--- src/rtl/uart_tx_arbiter.sv ---
// Packet-level round-robin arbiter sharing one buffered UART transmitter among NUM_REQ byte streams.
// Optional: define UART_ARB_PRIO0_EN to make requester 0 win every packet-boundary arbitration it enters.
module uart_tx_arbiter #(
   parameter int unsigned NUM_REQ        = 4,
   parameter int unsigned TIMEOUT_CYCLES = 65535
) (
   input  logic                   clk,
   input  logic                   rst_n,
   input  logic [NUM_REQ-1:0]     req_valid,
   input  logic [8*NUM_REQ-1:0]   req_data,
   input  logic [NUM_REQ-1:0]     req_last,
   output logic [NUM_REQ-1:0]     req_ready,
   output logic [NUM_REQ-1:0]     grant,
   input  logic                   tbr,
   output logic                   wr_tx,
   output logic [7:0]             wr_data,
   output logic                   pkt_abort,
   output logic                   busy
);

   localparam int unsigned        IDX_W   = $clog2(NUM_REQ);
   localparam int unsigned        CNT_W   = 16;
   localparam logic [CNT_W-1:0]   TIMEOUT = CNT_W'(TIMEOUT_CYCLES);
   localparam logic [IDX_W-1:0]   PTR_RST = IDX_W'(NUM_REQ - 1);

   typedef enum logic [1:0] {
      S_IDLE  = 2'd0,
      S_ISSUE = 2'd1,
      S_HOLD  = 2'd2
   } state_t;

   state_t             r_state;
   logic [IDX_W-1:0]   r_ptr;
   logic [IDX_W-1:0]   r_owner;
   logic               r_last;
   logic [CNT_W-1:0]   r_cnt;
   logic [NUM_REQ-1:0] r_grant;
   logic               r_wr_tx;
   logic [7:0]         r_wr_data;
   logic               r_abort;
   logic               r_busy;

   logic [7:0]         w_bytes [NUM_REQ];
   logic [IDX_W-1:0]   w_j;
   logic [IDX_W-1:0]   w_rr_idx;
   logic               w_rr_hit;
   logic [IDX_W-1:0]   w_win_idx;
   logic               w_accept;
   logic [IDX_W-1:0]   w_acc_idx;
   logic [IDX_W-1:0]   w_ptr_rel;

   always_comb begin
      for (int i = 0; i < NUM_REQ; i++) begin
         w_bytes[i] = req_data[8*i +: 8];
      end
   end

   // First valid requester scanning upward from pointer+1, wrapping
   always_comb begin
      w_j      = '0;
      w_rr_idx = '0;
      w_rr_hit = 1'b0;
      for (int unsigned k = 1; k <= NUM_REQ; k++) begin
         w_j = IDX_W'((32'(r_ptr) + k) % NUM_REQ);
         if (!w_rr_hit && req_valid[w_j]) begin
            w_rr_hit = 1'b1;
            w_rr_idx = w_j;
         end
      end
   end

   // Winner selection and pointer value used when a packet releases the grant
   always_comb begin
      w_win_idx = w_rr_idx;
      w_ptr_rel = r_owner;
`ifdef UART_ARB_PRIO0_EN
      if (req_valid[0]) begin
         w_win_idx = '0;
      end
      if (r_owner == '0) begin
         w_ptr_rel = r_ptr;
      end
`endif
   end

   // Byte acceptance: any requester at a packet boundary, only the owner mid-packet
   always_comb begin
      w_accept  = 1'b0;
      w_acc_idx = r_owner;
      req_ready = '0;
      case (r_state)
         S_IDLE: begin
            if (tbr && w_rr_hit) begin
               w_accept  = 1'b1;
               w_acc_idx = w_win_idx;
            end
         end
         S_HOLD: begin
            if (tbr && req_valid[r_owner]) begin
               w_accept = 1'b1;
            end
         end
         default: ;
      endcase
      if (w_accept) begin
         req_ready[w_acc_idx] = 1'b1;
      end
   end

   always_ff @(posedge clk or negedge rst_n) begin
      if (!rst_n) begin
         r_state   <= S_IDLE;
         r_ptr     <= PTR_RST;
         r_owner   <= '0;
         r_last    <= 1'b0;
         r_cnt     <= '0;
         r_grant   <= '0;
         r_wr_tx   <= 1'b0;
         r_wr_data <= 8'h00;
         r_abort   <= 1'b0;
         r_busy    <= 1'b0;
      end else begin
         r_wr_tx <= 1'b0;
         r_abort <= 1'b0;
         if (w_accept) begin
            r_state   <= S_ISSUE;
            r_owner   <= w_acc_idx;
            r_grant   <= NUM_REQ'(1) << w_acc_idx;
            r_wr_data <= w_bytes[w_acc_idx];
            r_last    <= req_last[w_acc_idx];
            r_wr_tx   <= 1'b1;
            r_cnt     <= '0;
            r_busy    <= 1'b1;
         end else begin
            case (r_state)
               S_ISSUE: begin
                  if (r_last) begin
                     r_state <= S_IDLE;
                     r_grant <= '0;
                     r_ptr   <= w_ptr_rel;
                     r_busy  <= 1'b0;
                  end else begin
                     r_state <= S_HOLD;
                     r_cnt   <= '0;
                  end
               end
               S_HOLD: begin
                  // Owner went quiet too long: drop the packet so others can use the line
                  if (r_cnt + CNT_W'(1) == TIMEOUT) begin
                     r_abort <= 1'b1;
                     r_state <= S_IDLE;
                     r_grant <= '0;
                     r_ptr   <= w_ptr_rel;
                     r_cnt   <= '0;
                     r_busy  <= 1'b0;
                  end else begin
                     r_cnt <= r_cnt + CNT_W'(1);
                  end
               end
               default: ;
            endcase
         end
      end
   end

   assign grant     = r_grant;
   assign wr_tx     = r_wr_tx;
   assign wr_data   = r_wr_data;
   assign pkt_abort = r_abort;
   assign busy      = r_busy;

endmodule

--- config.mk ---
export PLATFORM = ihp-sg13g2
export DESIGN_NAME = uart_tx_arbiter
export DESIGN_NICKNAME = d
export VERILOG_FILES = /design/src/rtl/uart_tx_arbiter.sv
export SDC_FILE = /design/constraint.sdc
export NUM_CORES = 1
export LEC_CHECK = 0
export BUFFER_PORTS_ARGS = -buffer_cell sg13g2_buf_2
export CORE_MARGIN = 22
export CORE_UTILIZATION = 59
export CTS_BUF_LIST = sg13g2_buf_8
export CTS_CLUSTER_SIZE = 8
export DETAILED_ROUTE_END_ITERATION = 10
export PLACE_DENSITY = 0.95
export SYNTH_ARGS = -nofsm -noshare
export SYNTH_HDL_FRONTEND = slang
export SYNTH_SLANG_ARGS = --single-unit
--- constraint.sdc ---
create_clock -name clk -period 3.5 [get_ports clk]
set_clock_uncertainty 0.05 [all_clocks]
set_input_delay 0 -clock clk [delete_from_list [all_inputs] [get_ports clk]]
set_output_delay 0 -clock clk [all_outputs]
set_load 0.005 [all_outputs]
==> results of run 1 <==
==> placed cells by master, fill, tap and decap left out <==
cell      instances
a22oi_1           1
and3_1            1
and2_1            3
nor4_2            1
nor3_1            9
a21oi_2           1
nand4_1           3
nand2b_1          4
or2_1             2
nor2_1           13
nor2_2            1
buf_2            61
nand2b_2          1
inv_8             1
and4_1            2
nor2b_1           3
buf_8             9
a21oi_1          13
nor4_1            1
mux2_1           11
nor3_2            3
o21ai_1          30
nand2_1           9
mux4_1            9
buf_1            16
nand3_1           9
a21o_1           13
or3_1             2
dfrbpq_1         38
inv_1            14
a221oi_1          3
or4_1             1
==> flip-flops by register name, summed over array words and instances (netlist names) <==
register,count
r_cnt,16
wr_data,8
grant,4
r_owner,2
r_ptr,2
r_state,2
busy,1
pkt_abort,1
r_last,1
wr_tx,1
==> area by class of cell <==
type	instances	area [um^2]	share of cell area, %
sequential	38	1860	40.0
clock inverter	2	10.9	0.234
clock buffer	9	212	4.56
inverter	13	83.5	1.79
timing repair buffer	77	670	14.4
multi-input combinational	149	1820	39.1
==> stage by stage <==
step / worst slack [ps] / util, % / area [um^2] / power (W)
floorplan: 2210 / - / 3840 / 0.000632
global placement: 1940 / 69.7 / 4430 / 0.000664
detailed placement: 1910 / 69.7 / 4430 / 0.000668
CTS: 1920 / 73.2 / 4660 / 0.000966
global route: 1750 / 73.2 / 4660 / 0.000987
finish: 1900 / 73.2 / 4660 / 0.000962
==> metal layers <==
| metal | track usage, % | routed length (um) | vias up |
|---|---|---|---|
| Metal1 | - | - | 961 |
| Metal2 | 18.5 | 4000 | 870 |
| Metal3 | 12.0 | 3880 | 77 |
| Metal4 | 0 | 400 | 0 |
| Metal5 | 0 | 0 | - |
==> path summary, 6_finish.rpt <==
path | slack (ps) | endpoint
worst min-delay path | 9 | wr_data[1]
worst max register to register | 1900 | grant[0]
worst min register to register | 260 | grant[2]
min in group clk | 30 | wr_data[1]
worst max-delay path | 1900 | grant[0]
max in group asynchronous | 2730 | r_cnt[0]
==> synthesized netlist by cell type, types with 2 or more instances <==
cell,n
nand2b_1,4
nor2_1,13
a221oi_1,3
mux2_1,11
nand3_1,9
nor2b_1,3
or2_1,2
nor3_1,9
mux4_1,9
buf_1,3
a21oi_1,13
o21ai_1,30
nand2_1,9
and2_1,3
nor3_2,3
nand4_1,3
dfrbpq_1,38
inv_1,12
and4_1,2
a21o_1,13
or3_1,2
buf_2,6
==> where the power goes <==
part | switching [W] | total [W] | internal, W
Clock | 0.000108 | 0.000298 | 0.000190
Sequential | 0.00000387 | 0.000596 | 0.000592
Combinational | 0.0000291 | 0.0000681 | 0.0000390
==> worst max-delay path, delay by kind of cell (launching register included) <==
kind | cells | cell delay, ps
AOI/OAI and AO/OA | 2 | 470
buffers and inverters | 1 | 210
DFF | 1 | 240
and+or+nand+nor | 3 | 530
==> cell families after synthesis <==
kind of cell / after synthesis / synth area share (%)
compound gates: 61 / 16.2
buf+inv: 22 / 4.16
simple gates: 68 / 17.0
mux: 20 / 14.1
flops: 38 / 48.5
==> flow_summary.toml, run 1 <==
[clocking]
clock_path_buffers = 2
post-cts-setup-buffers = 0
numCtsBuffers = 9
cts_tree = "done"
cts_hold_buffers = 0
root_buffer = "buf_8"
clock-sinks = 38
clock_latency_ps = 160
clkSlewWorstSetupHoldPaths_ps = 30
cts_max_level = 3
cts_resized = 0

[final_layout]
finalNonFillerCells = 288
drive_gt1_share_pct = 27.1
syn2layout_area_growth_pct = 21.3
n_fill_cell = 265
insertedDiodeCount = 0
final_nets = 331

[sta]
rsz0062_at_grt = "false"
finalSetupViolations = 0
final.period_utilization_pct = 45.8
timing.slew.headroom_pct = 87.9
drv_fanout = 0
worst_slew_pin_slew_ps = 303
slew_viol_final = 0
holdWs_ps = 9.46
timing.fmax_ghz = 0.623
fin_crit_ps = 1600
hold_viol_final = 0
tns_ps = 0

[setup_path]
path_cells = "and4_1 -> nand4_1 -> o21ai_1 -> buf_1 -> nand2_1 -> a21o_1"
critical_path_required_ps = 3500
critical_path.max_fanout = 7
startpoint_type = "register"
crit_type = "register to register"
worstRegToRegCells = 6
critPathSlowestCell = "o21ai_1"
slowest_delay_ps = 310
startpoint = "r_cnt[1]"
crit_path_end_kind = "register"
r2r-start = "r_cnt[1]"
cp.arrival_ps = 1600

[detailed_routing]
totalWireLength_um = 8280
vias = 1908
drt_iter0_drc = 146
first_pass_iters = 6
vias_per_cell = 6.63
drc = 0
avgRoutedWirePerCell_um = 28.7
ant_nets = 0

[global_route]
antenna_found_initial = 0
grt_start_max_net_pins = 9
first_global_vias = 1918
grt_usage_pct = 7.42
grt_pass1_wl_um = 12800
overflow = 0

[logic_synthesis]
synthTopCellsByArea = "dfrbpq_1 (48%), mux4_1 (8.9%), o21ai_1 (7.1%)"
syn_area_um2 = 3840
synth.distinct_cells = 31
ys_seq_elements = 38
syn_nets = 252
ys.flop_type = "dfrbpq_1"
synth_area_leader_cell = "dfrbpq_1"
syn_inst = 209
ys_seq_area_share_pct = 48.5
yosysWarnings = 1
post_synth.cell_area_avg_um2 = 18.4
synth_top_area_share_pct = 48.5

[run]
cap_violations = 0

[die]
die_area_um2 = 15500
die_h_um = 125
core-area_um2 = 6360
dieWidth_um = 125
top_level_ports = 62
rows = 21
initial_core_util_pct = 60.4
tap_cells = 0

[placement]
post-dp-hpwl_um = 6660
dp.cells = 277
gp_congestion = 0.624
port_buffers = 61

[power_and_ir_drop]
p_per_area_nw_per_um2 = 207
leakage_nw = 141
ir_drop_uv = 2560

[min_path]
worstHoldPathType = "input pin to asynchronous set/reset pin"

[outcome]
status = "complete, no violations"
Note: power is estimated with default switching activity, not from simulation.
==> run 2, diff against run 1 <==
CORE_UTILIZATION = 55   (was 59)
PLACE_DENSITY = 0.92   (was 0.95)
clock period = 1.57 ns   (was 3.5 ns; I/O delays follow)
==> run 2 against run 1 <==
The run now ends with setup timing unresolved; maximum frequency grew 1.8%; cell area increased by 1.9%; setup slack worse by 1900 ps; count of clock-buffer cells in the layout is the same; die area rose by 4.7%; routed wire length grew 3.1%; first-iteration DRC count is 16% lower.
==> flow_summary.toml, run 2 (synthesis results as in run 1) <==
[sta]
timing.fmax_ghz = 0.634
worst_slew_pin_slew_ps = 245
hold_viol_final = 0
holdWs_ps = 24.8
setup_ws_ps = -6.38
fin_crit_ps = 1580
tns_ps = -6.38
finalSetupViolations = 1
drv_fanout = 0
timing.slew.headroom_pct = 90.2
slew_viol_final = 0
final.period_utilization_pct = 100

[power_and_ir_drop]
leakage_nw = 152
p_per_area_nw_per_um2 = 454
p_total_w = 0.00216
ir_drop_uv = 4260

[detailed_routing]
drc = 0
vias_per_cell = 6.52
dr_wl_metal3_um = 3860
wl_metal4_um = 361
ant_nets = 0
drt_iter0_drc = 122
vias = 1935
totalWireLength_um = 8530
routed.top_layer = "Metal4"
avgRoutedWirePerCell_um = 28.7
wl_metal2_um = 4310
first_pass_iters = 4

[placement]
post-dp-hpwl_um = 6530
gp_congestion = 0.612
postPlaceCellArea_um2 = 4470
port_buffers = 61

[clocking]
numCtsBuffers = 9
cts_hold_buffers = 0
cts_max_level = 3
clock_path_buffers = 2
clock-sinks = 38
clkSlewWorstSetupHoldPaths_ps = 30
clock_latency_ps = 170
root_buffer = "buf_8"
cts_tree = "done"

[die]
initial_core_util_pct = 58.3
core-area_um2 = 6590
dieWidth_um = 128
die_area_um2 = 16300
top_level_ports = 62
rows = 21
tap_cells = 0
die_h_um = 128

[final_layout]
final_nets = 340
design_area_um2 = 4750
layout_commonest_cell = "buf_2"
insertedDiodeCount = 0
final_cell_mix = "buf_2 (62), dfrbpq_1 (38), o21ai_1 (30)"
syn2layout_area_growth_pct = 23.6
n_fill_cell = 270
largest_reg_flops = 16
fin_util_pct = 72.0
largest-register = "r_cnt"
drive_gt1_share_pct = 27.3

[outcome]
status = "finished, violations left"
violations = "setup timing"

[setup_path]
crit_type = "register to register"
startpoint = "r_state[0]"
cp.arrival_ps = 1530
r2r-start = "r_state[0]"
critical_path.max_fanout = 8
startpoint_type = "register"
crit_path_end_kind = "register"
critical_path_required_ps = 1520

[global_route]
grt_pass1_wl_um = 13000
antenna_found_initial = 0
first_global_vias = 1942
grt_usage_pct = 7.39
grt_start_max_net_pins = 9
overflow = 0

[run]
cap_violations = 0

[min_path]
worstHoldPathType = "input pin to asynchronous set/reset pin"
-- run 2: what timing repair did --
action / in CTS / in global routing
setup endpoints to repair: 0 / 5
gates resized for setup: 0 / 1
setup buffers: 0 / 4
-- run 2: critical path, cell delays in order (launching register included) --
cell,delay [ps]
dfrbpq_1,220
nand2b_2,160
nor3_1,180
o21ai_1,120
nand2b_1,130
buf_4,160
mux2_1,180
a221oi_1,200
-- run 2: per-layer routing --
metal	GRT usage (%)	up-vias
Metal3	11.5	69
Metal1	-	984
Metal5	0	-
Metal2	19.0	882
Metal4	0.0882	0
-- run 2: final timing paths --
check	to	slack, ps	depth (start not counted)
setup / recovery	wr_data[1]	-6	7
hold / removal	r_ptr[1]	20	1
setup reg to reg	wr_data[1]	-6	7
hold reg to reg	r_cnt[12]	260	1
max in group asynchronous	r_cnt[3]	1010	3
min in group clk	pkt_abort	80	3
-- run 2: power by group --
| group | switching, W | internal, W |
|---|---|---|
| logic | 0.0000677 | 0.0000915 |
| registers | 0.00000921 | 0.00132 |
| clock network | 0.000246 | 0.000424 |
-- run 2: metrics by stage --
step / setup slack (ps) / instances
floorplan: 281 / 209
global placement: 186 / 282
detailed placement: 103 / 282
global route: -48.4 / 297
finish: -6.38 / 297
CTS: 16.6 / 293
-- run 2: cell type report --
cell class | instances | area, um^2 | share of cell area [%]
Multi-Input combinational cell | 149 | 1820 | 38.3
Inverter | 13 | 83.5 | 1.76
Timing Repair Buffer | 86 | 760 | 16.0
Clock buffer | 9 | 212 | 4.47
Sequential cell | 38 | 1860 | 39.2
Clock inverter | 2 | 10.9 | 0.229
==> run 3, diff against run 2 <==
CORE_UTILIZATION = 49   (was 55)
PLACE_DENSITY = 0.87   (was 0.92)
clock period = 1.4 ns   (was 1.57 ns; I/O delays follow)
==> run 3 against run 2 <==
The run now ends clean; routed wire length down 6.1%; utilization decreased by 7.1 points; non-clock buffer count grew 18; cell area increased by 4.9%; critical path depth fell by 1; sequential power up 12%; worst hold slack got worse by 0.53 ps; die area increased by 7.9%; critical path type unchanged; count of clock-buffer cells in the layout did not move; via count increased by 0.21%.
==> flow_summary.toml, run 3 (synthesis results as in run 1) <==
[clocking]
clkSlewWorstSetupHoldPaths_ps = 30
clock_path_buffers = 2
root_buffer = "buf_8"
cts_tree = "done"
numCtsBuffers = 9
clock_latency_ps = 170
cts_max_level = 3
clock-sinks = 38

[die]
core-area_um2 = 7680
tap_cells = 0
top_level_ports = 62
rows = 23
dieWidth_um = 133
initial_core_util_pct = 50.0
die_h_um = 133
die_area_um2 = 17600

[placement]
dp.cells = 297
port_buffers = 61
post-dp-hpwl_um = 6440
gp_congestion = 0.619

[sta]
finalSetupViolations = 0
fin_crit_ps = 1370
timing.fmax_ghz = 0.728
holdWs_ps = 24.3
final.period_utilization_pct = 98.1
rsz0062_at_grt = "true"
hold_viol_final = 0
worst_slew_pin_slew_ps = 233
timing.slew.headroom_pct = 90.7
drv_fanout = 0
slew_viol_final = 0

[power_and_ir_drop]
combPwrFrac_pct = 7.4
leakage_nw = 202
p_total_w = 0.00242
pwr-share-clk_pct = 31.0
intPower_w = 0.00206
swShare_pct = 14.7
ir_drop_uv = 3720
switchingPower_w = 0.000356
p_per_area_nw_per_um2 = 485
seqPwrFrac_pct = 61.6

[outcome]
status = "complete, no violations"

[detailed_routing]
totalWireLength_um = 8020
vias = 1939
vias_per_cell = 6.16
avgRoutedWirePerCell_um = 25.4
ant_nets = 0
drc = 0
first_pass_iters = 4
drt_iter0_drc = 139

[setup_path]
cp.arrival_ps = 1360
crit_type = "register to register"
crit_path_end_kind = "register"
startpoint_type = "register"
critical_path.max_fanout = 7
critical_path_required_ps = 1380

[final_layout]
syn2layout_area_growth_pct = 29.7
finalNonFillerCells = 315
largest-register = "r_cnt"
layout_commonest_cell = "buf_2"
drive_gt1_share_pct = 30.8
largest_reg_flops = 16
final_nets = 358
insertedDiodeCount = 0
final_cell_mix = "buf_2 (63), dfrbpq_1 (36), buf_1 (36)"
fin_util_pct = 64.9

[global_route]
antenna_found_initial = 0
overflow = 0
grt_usage_pct = 6.31
first_global_vias = 2000
grt_pass1_wl_um = 12400
grt_start_max_net_pins = 9

[min_path]
worstHoldPathType = "input pin to register"

[run]
cap_violations = 0
## run 3: cell count changes in the layout (fill, tap and decap cells not counted), moves of 2 or more
cell | previous run | this run
buf_1 | 22 | 36
a21oi_1 | 13 | 10
a21oi_2 | 1 | 4
nor3_1 | 9 | 6
nor3_2 | 3 | 6
buf_8 | 10 | 12
dfrbpq_1 | 38 | 36
dfrbpq_2 | 0 | 2
nor2_1 | 13 | 11
nor2_2 | 1 | 3
## run 3: final timing paths
| kind | from | endpoint | slack, ps | cells past startpoint |
|---|---|---|---|---|
| worst max-delay path | r_owner[0] | r_cnt[14] | 30 | 6 |
| worst min-delay path | req_data[17] | wr_data[1] | 20 | 3 |
| worst max register to register | r_owner[0] | r_cnt[14] | 30 | 6 |
| worst min register to register | r_cnt[15] | r_cnt[15] | 260 | 2 |
| max in group asynchronous | rst_n | r_cnt[15] | 450 | 4 |
| min in group asynchronous | rst_n | grant[2] | 350 | 2 |
## run 3: per-layer routing
| metal | track usage, % | vias to the layer above | routed length, um |
|---|---|---|---|
| Metal1 | - | 1016 | - |
| Metal2 | 14.8 | 874 | 3990 |
| Metal3 | 10.8 | 49 | 3780 |
| Metal4 | 0.134 | 0 | 246 |
| Metal5 | 0 | - | 0 |
## run 3: per-stage QoR
step | setup slack, ps | setup TNS, ps | instance area [um^2]
6_report | 26.7 | 0 | 4980
5_1_grt | -60.0 | -357 | 4980
4_1_cts | 6.80 | 0 | 4840
3_5_place_dp | 31.2 | 0 | 4600
3_3_place_gp | 61.8 | 0 | 4600
2_1_floorplan | 111 | 0 | 3840
## run 3: critical path, cell delays in order (launching register included)
cell and delay (ps):
dfrbpq_1 230, mux4_1 290, a21o_1 150, nor2_2 120, buf_1 140, nand3_1 130
o21ai_1 120
## run 3: repair_timing
item	in CTS	in global routing
hold endpoints to repair	2	0
resized for setup	0	18
endpoints found under the setup margin	0	29
setup buffers	0	6
hold buffers	1	0
## run 3: power by group through the flow
stage / clock network [W] / registers, W / logic (W)
floorplan: 0 / 0.00150 / 0.0000793
global placement: 0 / 0.00150 / 0.000166
detailed placement: 0 / 0.00150 / 0.000173
CTS: 0.000767 / 0.00149 / 0.000175
global route: 0.000805 / 0.00149 / 0.000189
finish: 0.000748 / 0.00149 / 0.000178
## run 3: final cells by class
type                       instances  area, um^2
fill                             375        2700
multi-input combinational        149        1870
sequential                        38        1870
timing repair buffer             104         934
clock buffer                       9         212
inverter                          13        85.3
clock inverter                     2        10.9
